--- src/rtl/pll_lock_sequencer.sv ---
// Reset/power sequencer for a single PLL: pulses PLL reset, qualifies LOCKED, releases fabric reset,
// retries on lock timeout and parks in a sticky fault after repeated failures.
module pll_lock_sequencer #(
   parameter int unsigned RST_CYCLES    = 8,
   parameter int unsigned LOCK_TIMEOUT  = 65535,
   parameter int unsigned STABLE_CYCLES = 1024,
   parameter int unsigned MAX_RETRIES   = 3,
   parameter int unsigned CNT_W         = 8
) (
   input  logic             clk,
   input  logic             rst_n,
   input  logic             pwrdwn_req_i,
   input  logic             restart_i,
   input  logic             pll_locked_i,
   output logic             pll_rst_o,
   output logic             pll_pwrdwn_o,
   output logic             sys_rst_n_o,
   output logic             ready_o,
   output logic             fault_o,
   output logic [2:0]       state_o,
   output logic [CNT_W-1:0] lock_loss_cnt_o
);

   localparam int unsigned RstW = $clog2(RST_CYCLES + 1);
   localparam int unsigned StbW = $clog2(STABLE_CYCLES + 1);
   localparam int unsigned ToW  = $clog2(LOCK_TIMEOUT + 1);
   localparam int unsigned RetW = $clog2(MAX_RETRIES + 1);

   localparam logic [RstW-1:0] RstLast = RstW'(RST_CYCLES - 1);
   localparam logic [StbW-1:0] StbLast = StbW'(STABLE_CYCLES - 1);
   localparam logic [ToW-1:0]  ToLast  = ToW'(LOCK_TIMEOUT - 1);
   localparam logic [RetW-1:0] RetMax  = RetW'(MAX_RETRIES);

   typedef enum logic [2:0] {
      StRstHold  = 3'd0,
      StWaitLock = 3'd1,
      StStable   = 3'd2,
      StRun      = 3'd3,
      StFault    = 3'd4,
      StPwrdn    = 3'd5
   } state_e;

   state_e            state_q, state_d;
   logic [RstW-1:0]   rst_cnt_q, rst_cnt_d;
   logic [StbW-1:0]   stb_cnt_q, stb_cnt_d;
   logic [ToW-1:0]    to_cnt_q, to_cnt_d;
   logic [RetW-1:0]   retry_q, retry_d, retry_inc;
   logic [CNT_W-1:0]  loss_q, loss_d;
   logic [1:0]        sync_q;
   logic              locked_s, to_hit;
   logic              pll_rst_q, pll_pwrdwn_q, sys_rst_n_q, ready_q, fault_q;

   assign locked_s  = sync_q[1];
   assign to_hit    = (to_cnt_q == ToLast);
   assign retry_inc = retry_q + 1'b1;

   always_comb begin
      state_d   = state_q;
      rst_cnt_d = rst_cnt_q;
      stb_cnt_d = stb_cnt_q;
      to_cnt_d  = to_cnt_q;
      retry_d   = retry_q;
      loss_d    = loss_q;
      if (pwrdwn_req_i) begin
         state_d = StPwrdn;
      end else begin
         unique case (state_q)
            StRstHold: begin
               if (rst_cnt_q == RstLast) state_d = StWaitLock;
               else                      rst_cnt_d = rst_cnt_q + 1'b1;
            end
            StWaitLock, StStable: begin
               // Timeout wins over a STABLE->RUN completion on the same edge.
               if (to_hit) begin
                  retry_d = retry_inc;
                  state_d = (retry_inc == RetMax) ? StFault : StRstHold;
               end else begin
                  to_cnt_d = to_cnt_q + 1'b1;
                  if (state_q == StWaitLock) begin
                     if (locked_s) state_d = StStable;
                  end else if (!locked_s) begin
                     state_d = StWaitLock;
                  end else if (stb_cnt_q == StbLast) begin
                     state_d = StRun;
                     retry_d = '0;
                  end else begin
                     stb_cnt_d = stb_cnt_q + 1'b1;
                  end
               end
            end
            StRun: begin
               if (!locked_s) begin
                  state_d = StRstHold;
                  if (loss_q != '1) loss_d = loss_q + 1'b1;
               end
            end
            StFault: begin
               if (restart_i) begin
                  state_d = StRstHold;
                  retry_d = '0;
               end
            end
            StPwrdn: begin
               state_d = StRstHold;
               retry_d = '0;
            end
            default: state_d = StRstHold;
         endcase
      end
      // Phase counters restart on every state change; the timeout only restarts on a new attempt.
      if (state_d != state_q) begin
         rst_cnt_d = '0;
         stb_cnt_d = '0;
      end
      if (state_q == StRstHold && state_d == StWaitLock) to_cnt_d = '0;
   end

   always_ff @(posedge clk or negedge rst_n) begin
      if (!rst_n) begin
         state_q      <= StRstHold;
         rst_cnt_q    <= '0;
         stb_cnt_q    <= '0;
         to_cnt_q     <= '0;
         retry_q      <= '0;
         loss_q       <= '0;
         sync_q       <= 2'b00;
         pll_rst_q    <= 1'b1;
         pll_pwrdwn_q <= 1'b0;
         sys_rst_n_q  <= 1'b0;
         ready_q      <= 1'b0;
         fault_q      <= 1'b0;
      end else begin
         state_q      <= state_d;
         rst_cnt_q    <= rst_cnt_d;
         stb_cnt_q    <= stb_cnt_d;
         to_cnt_q     <= to_cnt_d;
         retry_q      <= retry_d;
         loss_q       <= loss_d;
         sync_q       <= {sync_q[0], pll_locked_i};
         pll_rst_q    <= (state_d == StRstHold) || (state_d == StFault) || (state_d == StPwrdn);
         pll_pwrdwn_q <= (state_d == StPwrdn);
         sys_rst_n_q  <= (state_d == StRun);
         ready_q      <= (state_d == StRun);
         fault_q      <= (state_d == StFault);
      end
   end

   assign pll_rst_o       = pll_rst_q;
   assign pll_pwrdwn_o    = pll_pwrdwn_q;
   assign sys_rst_n_o     = sys_rst_n_q;
   assign ready_o         = ready_q;
   assign fault_o         = fault_q;
   assign state_o         = state_q;
   assign lock_loss_cnt_o = loss_q;

endmodule

--- config.mk ---
export PLATFORM = asap7
export DESIGN_NAME = pll_lock_sequencer
export DESIGN_NICKNAME = d
export VERILOG_FILES = /design/src/rtl/pll_lock_sequencer.sv
export SDC_FILE = /design/constraint.sdc
export NUM_CORES = 1
export LEC_CHECK = 0
export CAP_MARGIN = 20
export CORE_MARGIN = 1
export CORE_UTILIZATION = 53
export CORNER = BC
export DETAILED_ROUTE_END_ITERATION = 8
export DONT_BUFFER_PORTS = 1
export MAX_ROUTING_LAYER = M5
export PLACE_DENSITY = 0.83
export SKIP_CTS_REPAIR_TIMING = 1
export SLEW_MARGIN = 20
export SYNTH_ARGS = -nofsm -noshare
export SYNTH_HDL_FRONTEND = slang
export SYNTH_SLANG_ARGS = --single-unit
--- constraint.sdc ---
# times in ps, capacitances in fF
create_clock -name clk -period 440 [get_ports clk]
set_input_delay 132 -clock clk [delete_from_list [all_inputs] [get_ports clk]]
set_output_delay 132 -clock clk [all_outputs]
set_load 3 [all_outputs]
**Yosys cells after proc, flatten, opt, wreduce, memory -nomap -nowiden**

Cells that the tools add are included.

- Add/subtract/negate cells: 5
- Eq/ne operators: 26
- Muxes and demuxes: 32
- Bitwise operators: 2
- Reductions and logical operators: 16

Operators by type and width:

| cell | count |
|---|---|
| 2-to-1 mux 11 bit | 7 |
| 2-to-1 mux 16 bit | 4 |
| 2-to-1 mux 3 bit | 10 |
| adder 16 x 1 -> 16 bit, second input constant | 1 |
| == test 16 bit, second input constant | 1 |
| 2-to-1 mux 4 bit | 4 |
| inequality test 2 x 1 -> 1 bit, second input constant | 7 |
| == test 3 bit, second input constant | 4 |
| one-hot mux 3 bit (4 select lines) | 1 |
| AND reduction 6 bit | 2 |
| adder 11 x 1 -> 11 bit, second input constant | 1 |
| == test 11 x 10 -> 1 bit, second input constant | 1 |
| 2-to-1 mux 2 bit | 5 |
| == test 3 x 2 -> 1 bit, second input constant | 3 |
| inequality test 3 bit, second input constant | 3 |
| adder 8 x 1 -> 8 bit, second input constant | 1 |
| inequality test 8 bit, second input constant | 1 |
| nonzero test 2 bit | 4 |
| == test 3 x 1 -> 1 bit, second input constant | 2 |
| logical NOT 3 bit | 2 |
| one-hot mux 2 bit (3 select lines) | 1 |
| AND reduction 3 bit | 2 |
| adder 4 x 1 -> 4 bit, second input constant | 1 |
| == test 4 x 3 -> 1 bit, second input constant | 1 |
| 10 further kinds | 12 |

- Register bits: 50
- Input bits: 5
- Output and inout port bits: 16
- Word-level logic and storage cells: 92

**Depth between registers and ports, before layout**

Gate-level depths: netlist of the first run.

- Depth in word-level cells: 11
- Gate-level depth with buffers: 9
- Depth with buffers taken out: 7

**Least setup slack after synthesis of the first run**

Ideal clock, no wire load.

- Path type: in2reg
- Start point: input port pwrdwn_req_i
- End point: register stb_cnt_q[4]
- Data arrival time: 289.9 ps
- Path slack: 135.6 ps
- Cell stages on the path: 7
- Path through: BUFx6f OR2x2 OR4x1 BUFx6f OR5x1 XOR2x2 AND2x4

- Cells in the longest elaborated chain, start to end: 4

Ends and longest elaborated chain:

| element | line | text |
|---|---|---|
| from (decl) | 12 | `input logic pwrdwn_req_i,` |
| 2-to-1 mux 3 bit | 64 | `if (pwrdwn_req_i) begin` |
| inequality test 3 bit | 111 | `if (state_d != state_q) begin` |
| inequality test 2 x 1 -> 1 bit (no line) / nonzero test 2 bit (equally long branches) | -- |  |
| AND reduction 6 bit (no line) | -- |  |
| to (signal assigned) | 135 | `stb_cnt_q <= stb_cnt_d;` |
| to (decl) | 45 | `logic [StbW-1:0] stb_cnt_q, stb_cnt_d;` |

Several ways; a longest one is shown, not always the timed one.
A chain may end at the register's enable or synchronous reset.

**Worst setup path after layout of the first run**

- Start point: register state_q[1] (netlist: state_o[1])
- End point: output port state_o[1]

RTL lines:

| element | line | text |
|---|---|---|
| from (decl) | 43 | `state_e state_q, state_d;` |
| from (signal assigned) | 120 | `state_q <= StRstHold;` |
| from (signal assigned) | 133 | `state_q <= state_d;` |
| to (decl) | 20 | `output logic [2:0] state_o,` |

No word-level cell between the ends.

==> metrics.yaml, run 1 <==
outcome:
  run_status: "complete, no violations"
synthesis:
  synth_seq_area_share_pct: 47.9
  synthDistinctLibCells: 30
  synth.avg_cell_area_um2: 0.157
  yosys-top-cells-area: "DFFASRHQNx1_ASAP7_75t_R 48%, OAI21x1_ASAP7_75t_R 4.7%, XOR2x2_ASAP7_75t_R 4.5%"
  netlist_area_um2: 39.6
  yosys.cell_count.top_type: "DFFASRHQNx1_ASAP7_75t_R"
  total_number_of_yosys_warnings: 1
  synth_top_area_share_pct: 47.9
  synth_top_flop_cell: "DFFASRHQNx1_ASAP7_75t_R"
  syn_inst: 252
  post-synth-top-area-cell: "DFFASRHQNx1_ASAP7_75t_R"
  synth.ff_latch_count: 50
  async_reset_ff_share_pct: 100
  ys_top_cells_by_count: "50 x DFFASRHQNx1_ASAP7_75t_R, 29 x INVx1_ASAP7_75t_R, 20 x OR3x1_ASAP7_75t_R"
floorplan:
  die-width_um: 10.6
  design.portCount: 21
  die_h_um: 10.6
  fp.coreArea_um2: 71.9
  initial_utilization_pct: 55.1
  std_cell_rows: 31
  floorplan.die_area_um2: 113
timing:
  timing.setup.tns_ps: 0
  setup_violations: 0
  tightest_slew_ps: 89.5
  timing.max_slew.rel_slack_pct: 72.0
  finalClockSkew_ps: 4.42
  timing.final.max_slew_violations: 0
  max_clock_freq_mhz: 3480
  layout_min_cycle_time_ps: 288
  final_min_period_over_clock_period_pct: 65.4
  rsz0062_at_grt: "no"
  finalHoldViolCount: 0
setup_path:
  setup.worst_path.end_class: "output pin"
  worstPathArrival_ps: 156
  worst_path_largest_cell_delay_ps: 72
  worst_path_buffer_plus_inverter_count: 1
  worst-setup-path-type: "reg -> out"
  cp_cell_sequence: "INVx1"
  critPathLaunchType: "register"
  critPathSlowestCell: "DFFASRHQNx1_ASAP7_75t_R"
  critPathMaxFanout: 10
  cp_top_family: "flip-flops"
  critPathRequiredTime_ps: 308
power_and_ir_drop:
  power_leakage_uw: 0.0199
  power_density_nw_per_um2: 6420
  max-vdd-ir-drop_v: 0.00202
cells_and_area:
  fillerInstances: 347
  share_of_post_route_cells_with_drive_strength_above_1_pct: 23.7
  antenna_cells_inserted: 0
  area.growth.synth_to_final_pct: 8.07
  final_cells: 361
  stdcell_area_um2: 42.8
  final_core_util_pct: 59.5
  finish.net_count: 303
place:
  place.detailed.instances: 353
  globalplace.congestion: 0.590
  placedInstanceArea_um2: 42.2
  port-buffer-count: 0
  detailedPlacementHpwl_um: 421
route:
  drt_pre_antenna_iters: 2
  routed-via-count: 2355
  drc_errors: 0
  detail_route.vias_per_cell: 6.52
  ant_nets: 0
  initialDrtViolationCount: 73
  drt-total-wl_um: 567
  wire_per_inst_um: 1.57
hold_path:
  min-delay-path-class: "reg -> reg"
grt:
  track_usage_pct: 8.52
  grt_first_pass_wirelength_um: 966
  global_route.overflow_total: 0
  via_count_of_the_first_global_routing_pass: 2139
  grt_max_degree: 51
clock_network:
  cts-buffers-inserted: 5
  worst_setup_hold_path_clk_slew_ps: 33
  htreeDepth: 2
  cts_root_buffer: "BUFx2_ASAP7_75t_R"
  clk_path_buf_depth: 2
  insertion_delay_ps: 42
  clock-sinks: 50
  cts_tree: "done"
flow_run:
  drv.max_cap_violation_count: 0
## final timing paths
| kind | slack, ps | depth (start not counted) | end | from |
|---|---|---|---|---|
| worst max-delay path | 152 | 1 | state_o[1] | state_o[1]$_DFF_PN0_ |
| worst min-delay path | 32 | 1 | sync_q[1]$_DFF_PN0_ | sync_q[0]$_DFF_PN0_ |
| worst max register to register | 156 | 7 | stb_cnt_q[4]$_DFFE_PN0P_ | state_o[1]$_DFF_PN0_ |
| worst min register to register | 32 | 1 | sync_q[1]$_DFF_PN0_ | sync_q[0]$_DFF_PN0_ |
| max in group asynchronous | 354 | 0 | pll_rst_o$_DFF_PN1_ | rst_n |
| min in group asynchronous | 67 | 0 | pll_rst_o$_DFF_PN1_ | rst_n |
## cell type report
class / instances / area [um2] / area share, %
Sequential cell: 50 / 19.0 / 44.3
Multi-Input combinational cell: 161 / 17.9 / 41.8
Tie cell: 50 / 2.19 / 5.11
Tap cell: 62 / 1.81 / 4.23
Inverter: 30 / 1.33 / 3.10
Clock buffer: 6 / 0.437 / 1.02
Clock inverter: 2 / 0.160 / 0.375
## flip-flops by register name, summed over array words and instances (netlist names)
signal,flops
to_cnt_q,16
stb_cnt_q,11
lock_loss_cnt_o,8
rst_cnt_q,4
state_o,3
retry_q,2
sync_q,2
fault_o,1
pll_pwrdwn_o,1
pll_rst_o,1
ready_o,1
## report_power, final
| part | internal (uW) | total [uW] | switching (uW) |
|---|---|---|---|
| logic | 25.7 | 50.8 | 25.1 |
| clock network | 21.3 | 74.8 | 53.5 |
| registers | 131 | 149 | 17.7 |
## routing by layer
metal / vias to the layer above / routed length (um) / share of wire, % / track usage (%)
M1: 894 / - / - / -
M2: 1337 / 206 / 36 / 14.4
M3: 111 / 297 / 52 / 13.7
M4: 13 / 47 / 8.3 / 1.73
M5: 0 / 15 / 2.6 / 2.03
M6: 0 / 0 / 0 / -
M7: - / 0 / 0 / -
## cell families after synthesis
| family | Yosys count | synth area share (%) |
|---|---|---|
| AND/OR/NAND/NOR | 108 | 27.6 |
| flip-flops | 50 | 47.9 |
| buffers and inverters | 40 | 6.78 |
| AO/OA/AOI/OAI | 32 | 9.10 |
| XOR/XNOR | 21 | 8.55 |
| other | 1 | 0.111 |
## placed cells by master, fill, tap and decap left out
cell type and instances:
OA211x2_ASAP7_75t_R 6, AO21x1_ASAP7_75t_R 3, XNOR2x1_ASAP7_75t_R 1, INVx1_ASAP7_75t_R 29, OR2x2_ASAP7_75t_R 7, NOR3x1_ASAP7_75t_R 3, OR4x2_ASAP7_75t_R 3, BUFx2_ASAP7_75t_R 6
AND3x4_ASAP7_75t_R 2, AND2x4_ASAP7_75t_R 8, AND3x1_ASAP7_75t_R 17, NAND2x1_ASAP7_75t_R 10, XOR2x2_ASAP7_75t_R 11, OA21x2_ASAP7_75t_R 5, AND2x2_ASAP7_75t_R 7, TIEHIx1_ASAP7_75t_R 50
OA22x2_ASAP7_75t_R 1, XNOR2x2_ASAP7_75t_R 9, INVx4_ASAP7_75t_R 1, AOI21x1_ASAP7_75t_R 1, OR4x1_ASAP7_75t_R 13, OAI21x1_ASAP7_75t_R 16, OR3x1_ASAP7_75t_R 20, OR5x1_ASAP7_75t_R 6
NOR2x1_ASAP7_75t_R 6, DFFASRHQNx1_ASAP7_75t_R 50, INVx2_ASAP7_75t_R 1, AND4x1_ASAP7_75t_R 3, INVx3_ASAP7_75t_R 1, OR3x2_ASAP7_75t_R 3
## worst register-to-register path: stages (launching register included)
cell and delay (ps):
DFFASRHQNx1_ASAP7_75t_R 72, XOR2x2_ASAP7_75t_R 40, NAND2x1_ASAP7_75t_R 9, OR2x2_ASAP7_75t_R 22, OR4x1_ASAP7_75t_R 45, OR5x1_ASAP7_75t_R 46
XOR2x2_ASAP7_75t_R 29, AND2x4_ASAP7_75t_R 13
## per-stage QoR
step | hold WS, ps | setup WS, ps | total power (uW)
floorplan | 30.8 | 136 | 203
global placement | 31.2 | 142 | 202
detailed placement | 31.5 | 141 | 203
CTS | 32.1 | 152 | 276
global route | 32.6 | 146 | 284
finish | 32.0 | 152 | 275
Power figures use the tool's default switching activity.
==> run 2: changes to the inputs <==
==> constraint.sdc (replaced) <==
# times in ps, capacitances in fF
create_clock -name clk -period 280 [get_ports clk]
set_input_delay 84 -clock clk [delete_from_list [all_inputs] [get_ports clk]]
set_output_delay 84 -clock clk [all_outputs]
set_load 3 [all_outputs]
==> run 2 against run 1 <==
Net effect: worst setup slack got worse by 140 ps; via count rose by 0.51%; core utilization rose by 2.0 points; total power rose by 74%; final cell count rose by 3.6%; routed wire length rose by 0.71%; sequential share of layout area fell by 1.4 points; combinational power rose by 82%; design area rose by 3.4%; clock skew rose by 0.58 ps; register-to-register slack got worse by 150 ps; clock power rose by 110%; largest power group unchanged.
==> metrics.yaml, run 2 (same netlist as run 1, synthesis figures left out) <==
setup_path:
  critPathLaunchType: "register"  # unchanged
  worst_path_largest_cell_delay_ps: 54  # was 72 ps
  setup.worst_path.end_class: "register"  # was output pin
  critPathSlowestCell: "DFFASRHQNx1_ASAP7_75t_R"  # unchanged
  critPathRequiredTime_ps: 307  # was 308 ps
  worst-setup-path-type: "reg -> reg"  # was reg -> out
  cp_top_family: "simple AND/OR/NAND/NOR gates"  # was flip-flops
  critPathMaxFanout: 15  # was 10
  worstPathArrival_ps: 297  # was 156 ps
  cp_cell_sequence: "OR4x1, OR4x1, OA211x2, OAI21x1, XNOR2x2, AND3x4, OA211x2"  # was INVx1
  worst_path_buffer_plus_inverter_count: 0  # was 1
timing:
  finalClockSkew_ps: 5.00  # was 4.42 ps
  timing.final.max_slew_violations: 0  # unchanged
  tightest_slew_ps: 61.6  # was 89.5 ps
  setup_violations: 0  # unchanged
  timing.setup.tns_ps: 0  # unchanged
  final_min_period_over_clock_period_pct: 96.3
  timing.max_slew.rel_slack_pct: 80.7  # was 72.0%
  finalHoldViolCount: 0  # unchanged
  max_clock_freq_mhz: 3710
  layout_min_cycle_time_ps: 270
  rsz0062_at_grt: "no"  # unchanged
cells_and_area:
  seqCellArea_um2: 19.0  # unchanged
  largest_register_ffs: 16  # unchanged
  regMostFlops: "to_cnt_q"  # unchanged
  area.growth.synth_to_final_pct: 11.7  # was 8.07%
  fillerInstances: 338  # was 347
  multiInputGateArea_um2: 17.9  # unchanged
  final_cells: 374  # was 361
  finish.net_count: 316  # was 303
  antenna_cells_inserted: 0  # unchanged
  most-common-layout-cells: "50 x DFFASRHQNx1_ASAP7_75t_R, 50 x TIEHIx1_ASAP7_75t_R, 29 x INVx1_ASAP7_75t_R, 20 x OR3x1_ASAP7_75t_R, 17 x AND3x1_ASAP7_75t_R"  # unchanged
  share_of_post_route_cells_with_drive_strength_above_1_pct: 26.9  # was 23.7%
power_and_ir_drop:
  max-vdd-ir-drop_v: 0.00387  # was 0.00202 V
  power_density_nw_per_um2: 10800  # was 6420 nW/um2
  power_leakage_uw: 0.0218  # was 0.0199 uW
route:
  detail_route.vias_per_cell: 6.33  # was 6.52
  ant_nets: 0  # unchanged
  drt-total-wl_um: 571  # was 567 um
  wire_per_inst_um: 1.53  # was 1.57 um
  drc_errors: 0  # unchanged
  initialDrtViolationCount: 83  # was 73
  routed-via-count: 2367  # was 2355
  drt_pre_antenna_iters: 2  # unchanged
flow_run:
  drv.max_cap_violation_count: 0  # unchanged
clock_network:
  cts_tree: "done"  # unchanged
  clock-sinks: 50  # unchanged
  clk_path_buf_depth: 2  # unchanged
  cts-buffers-inserted: 5  # unchanged
  cts_root_buffer: "BUFx2_ASAP7_75t_R"  # unchanged
  insertion_delay_ps: 42  # about the same
  worst_setup_hold_path_clk_slew_ps: 33  # about the same
  htreeDepth: 2  # unchanged
floorplan:
  die_h_um: 10.6  # unchanged
  fp.coreArea_um2: 71.9  # unchanged
  die-width_um: 10.6  # unchanged
  design.portCount: 21  # unchanged
  std_cell_rows: 31  # unchanged
  floorplan.die_area_um2: 113  # unchanged
  initial_utilization_pct: 55.1  # unchanged
grt:
  grt_max_degree: 51  # unchanged
  track_usage_pct: 8.77  # was 8.52%
  grt_first_pass_wirelength_um: 1010  # was 966 um
  via_count_of_the_first_global_routing_pass: 2282  # was 2139
  global_route.overflow_total: 0  # unchanged
place:
  globalplace.congestion: 0.583  # was 0.590
  detailedPlacementHpwl_um: 440  # was 421 um
  port-buffer-count: 0  # unchanged
  place.detailed.instances: 366  # was 353
hold_path:
  min-delay-path-class: "in -> async"  # was reg -> reg
outcome:
  run_status: "complete, no violations"  # unchanged
run 2: cell types whose count changed in the layout (fill, tap and decap cells not counted), sizes merged:
cell  change
BUF      +14
INV       -1
run 2: layout make-up:
type	count	area share [%]
sequential	50	42.9
multi-input combinational	161	40.5
tie	50	4.95
tap	62	4.09
inverter	30	3.00
timing repair buffer	13	2.57
clock buffer	7	1.88
clock inverter	1	0.165
run 2: report_power, final:
| part | switching, uW | leakage, uW | total (uW) | internal (uW) |
|---|---|---|---|---|
| Sequential | 21.3 | 0.00541 | 228 | 206 |
| Combinational | 46.3 | 0.0156 | 92.4 | 46.1 |
| Clock | 82.9 | 0.000723 | 158 | 75.1 |
| Total | 150 | 0.0218 | 478 | 328 |
run 2: path summary, 6_finish.rpt:
kind	startpoint	to	slack, ps	cells after the start
min in group clk	pwrdwn_req_i	pll_pwrdwn_o$_DFF_PN0_	28	0
worst min register to register	sync_q[0]$_DFF_PN0_	sync_q[1]$_DFF_PN0_	32	1
max in group asynchronous	rst_n	pll_rst_o$_DFF_PN1_	235	0
worst min-delay path	rst_n	rst_cnt_q[0]$_DFFE_PN0P_	20	0
worst max-delay path	to_cnt_q[10]$_DFFE_PN0P_	stb_cnt_q[10]$_DFFE_PN0P_	10	7
worst max register to register	to_cnt_q[10]$_DFFE_PN0P_	stb_cnt_q[10]$_DFFE_PN0P_	10	7
run 2: routing by layer:
metal  routed length [um]  part of all wire (%)  GRT usage, %
M3                    288                    50          13.8
M4                     59                    10          1.80
M6                      0                     0             -
M5                     12                   2.1          1.69
M2                    210                    37          15.5
M7                      0                     0             -
run 2: per-stage QoR:
| step | cell area (um2) | util, % | power (uW) | hold WS (ps) | setup WS (ps) |
|---|---|---|---|---|---|
| floorplan | 41.7 | - | 319 | 30.8 | 20.7 |
| global placement | 43.3 | 60.3 | 324 | 31.1 | 23.1 |
| detailed placement | 43.3 | 60.3 | 326 | 31.4 | 20.1 |
| CTS | 44.2 | 61.5 | 481 | 18.9 | 13.5 |
| global route | 44.2 | 61.5 | 494 | 16.2 | 4.37 |
| finish | 44.2 | 61.5 | 478 | 19.6 | 10.4 |
==> run 3: changes to the inputs <==
--- a/config.mk
+++ b/config.mk
@@ -5,14 +5,15 @@
 export SDC_FILE = /design/constraint.sdc
 export NUM_CORES = 1
 export LEC_CHECK = 0
+export ABC_CLOCK_PERIOD_IN_PS = 280
 export CAP_MARGIN = 20
 export CORE_MARGIN = 1
-export CORE_UTILIZATION = 53
+export CORE_UTILIZATION = 50
 export CORNER = BC
 export DETAILED_ROUTE_END_ITERATION = 8
 export DONT_BUFFER_PORTS = 1
 export MAX_ROUTING_LAYER = M5
-export PLACE_DENSITY = 0.83
+export PLACE_DENSITY = 0.8
 export SKIP_CTS_REPAIR_TIMING = 1
 export SLEW_MARGIN = 20
 export SYNTH_ARGS = -nofsm -noshare
==> run 3 against run 2 <==
Net effect: clock skew down 0.16 ps; first-iteration DRC count down 42%; worst hold slack better by 0.51 ps; highest routed layer unchanged; via count rose by 2.7%; sequential share of layout area increased by 0.24 points; core utilization down 4.1 points; critical path depth did not move.
==> metrics.yaml, run 3 (same netlist as run 1, synthesis figures left out) <==
timing:
  finalHoldViolCount: 0  # unchanged
  rsz0062_at_grt: "no"  # unchanged
  setup_violations: 0  # unchanged
  timing.final.max_slew_violations: 0  # unchanged
  final_min_period_over_clock_period_pct: 96.9  # was 96.3%
  max_clock_freq_mhz: 3690  # was 3710 MHz
  tightest_slew_ps: 66.2  # was 61.6 ps
  finalClockSkew_ps: 4.85  # was 5.00 ps
  layout_min_cycle_time_ps: 271  # was 270 ps
  timing.max_slew.rel_slack_pct: 79.3  # was 80.7%
  timing.setup.tns_ps: 0  # unchanged
cells_and_area:
  largest_register_ffs: 16  # unchanged
  fillerInstances: 388  # was 338
  seqCellArea_um2: 19.0  # unchanged
  multiInputGateArea_um2: 17.9  # unchanged
  antenna_cells_inserted: 0  # unchanged
  area.growth.synth_to_final_pct: 11.1  # was 11.7%
  share_of_post_route_cells_with_drive_strength_above_1_pct: 26.7  # was 26.9%
  finish.net_count: 315  # was 316
  regMostFlops: "to_cnt_q"  # unchanged
  most-common-layout-cells: "50 x DFFASRHQNx1_ASAP7_75t_R, 50 x TIEHIx1_ASAP7_75t_R, 29 x INVx1_ASAP7_75t_R, 20 x OR3x1_ASAP7_75t_R, 17 x AND3x1_ASAP7_75t_R"  # unchanged
power_and_ir_drop:
  total_power_consumption_uw: 450  # was 478 uW
  power_density_nw_per_um2: 10200  # was 10800 nW/um2
  power_leakage_uw: 0.0214  # was 0.0218 uW
  max-vdd-ir-drop_v: 0.00415  # was 0.00387 V
setup_path:
  most_used_cell_along_the_critical_path: "OR4x1_ASAP7_75t_R"
  critPathLaunchType: "register"  # unchanged
  critPathSlowestCell: "DFFASRHQNx1_ASAP7_75t_R"  # unchanged
  cp_cell_sequence: "OR4x1, OR2x2, OR4x1, OR4x1, OA211x2, AND3x4, OA211x2"  # was OR4x1, OR4x1, OA211x2, OAI21x1, XNOR2x2, AND3x4, OA211x2
  worst_path_buffer_plus_inverter_count: 0  # unchanged
  worstPathArrival_ps: 310  # was 297 ps
  worst_path_largest_cell_delay_ps: 55  # was 54 ps
  worst-setup-path-type: "reg -> reg"  # unchanged
  critPathMaxFanout: 15  # unchanged
  setup.worst_path.end_class: "register"  # unchanged
  critPathRequiredTime_ps: 318  # was 307 ps
  cp_top_family: "simple AND/OR/NAND/NOR gates"  # unchanged
hold_path:
  min-delay-path-class: "in -> async"  # unchanged
clock_network:
  worst_setup_hold_path_clk_slew_ps: 32  # was 33 ps
  clk_path_buf_depth: 2  # unchanged
  insertion_delay_ps: 42  # about the same
  cts-buffers-inserted: 5  # unchanged
  cts_root_buffer: "BUFx2_ASAP7_75t_R"  # unchanged
  clock-sinks: 50  # unchanged
  cts_tree: "done"  # unchanged
  htreeDepth: 2  # unchanged
route:
  ant_nets: 0  # unchanged
  drt-total-wl_um: 584  # was 571 um
  detail_route.vias_per_cell: 6.48  # was 6.33
  routed-via-count: 2430  # was 2367
  initialDrtViolationCount: 48  # was 83
  drc_errors: 0  # unchanged
  wire_per_inst_um: 1.56  # was 1.53 um
  drt_pre_antenna_iters: 3  # was 2
outcome:
  run_status: "complete, no violations"  # unchanged
grt:
  track_usage_pct: 7.99  # was 8.77%
  grt_first_pass_wirelength_um: 976  # was 1010 um
  via_count_of_the_first_global_routing_pass: 2249  # was 2282
  grt_max_degree: 51  # unchanged
  global_route.overflow_total: 0  # unchanged
floorplan:
  die_h_um: 10.9  # was 10.6 um
  fp.coreArea_um2: 76.5  # was 71.9 um2
  initial_utilization_pct: 51.7  # was 55.1%
  die-width_um: 10.9  # was 10.6 um
  std_cell_rows: 32  # was 31
  floorplan.die_area_um2: 119  # was 113 um2
  design.portCount: 21  # unchanged
place:
  detailedPlacementHpwl_um: 433  # was 440 um
  port-buffer-count: 0  # unchanged
  globalplace.congestion: 0.564  # was 0.583
flow_run:
  drv.max_cap_violation_count: 0  # unchanged
==> run 3: changes by cell type in the layout (fill, tap and decap cells not counted) <==
cell                change
BUFx12_ASAP7_75t_R      -2
BUFx3_ASAP7_75t_R       -1
BUFx8_ASAP7_75t_R       +1
INVx3_ASAP7_75t_R       +1
==> run 3: final cells by class <==
type	instances	area share, %
timing repair buffer	12	2.39
clock inverter	2	0.332
clock buffer	6	1.23
tap	64	4.25
multi-input combinational	161	40.7
inverter	30	3.02
tie	50	4.98
sequential	50	43.1
==> run 3: metrics by stage <==
stage | area (um2) | hold slack (ps) | cells | worst slack, ps | utilization, %
detailed placement | 43.3 | 31.4 | 367 | 16.5 | 56.6
global placement | 43.3 | 30.9 | 367 | 18.1 | 56.6
floorplan | 41.7 | 30.8 | 301 | 20.7 | -
CTS | 44.0 | 19.2 | 375 | 14.1 | 57.5
finish | 44.0 | 20.1 | 375 | 8.72 | 57.5
global route | 44.0 | 16.3 | 375 | 5.83 | 57.5
==> run 3: report_power, final <==
part / switching (uW) / total [uW] / internal, uW
clock: 85.5 / 130 / 44.9
sequential: 21.9 / 228 / 206
combinational: 45.8 / 91.6 / 45.8
==> run 3: path summary, 6_finish.rpt <==
kind	start	endpoint	slack, ps	cells after the start
setup / recovery	to_cnt_q[10]$_DFFE_PN0P_	stb_cnt_q[10]$_DFFE_PN0P_	9	7
hold / removal	rst_n	lock_loss_cnt_o[3]$_DFFE_PN0P_	20	0
setup reg to reg	to_cnt_q[10]$_DFFE_PN0P_	stb_cnt_q[10]$_DFFE_PN0P_	9	7
hold reg to reg	sync_q[0]$_DFF_PN0_	sync_q[1]$_DFF_PN0_	31	1
max in group asynchronous	rst_n	pll_rst_o$_DFF_PN1_	232	0
min in group clk	pll_locked_i	sync_q[0]$_DFF_PN0_	28	0
==> run 3: routing by layer <==
layer  GRT usage [%]  wire length [um]  part of all wire (%)  up-vias
M2              13.3               221                    38     1377
M5              1.77                15                   2.6        0
M6                 -                 0                     0        0
M1                 -                 -                     -      919
M4              2.17                50                   8.6       19
M7                 -                 0                     0        -
M3              12.6               296                    51      115
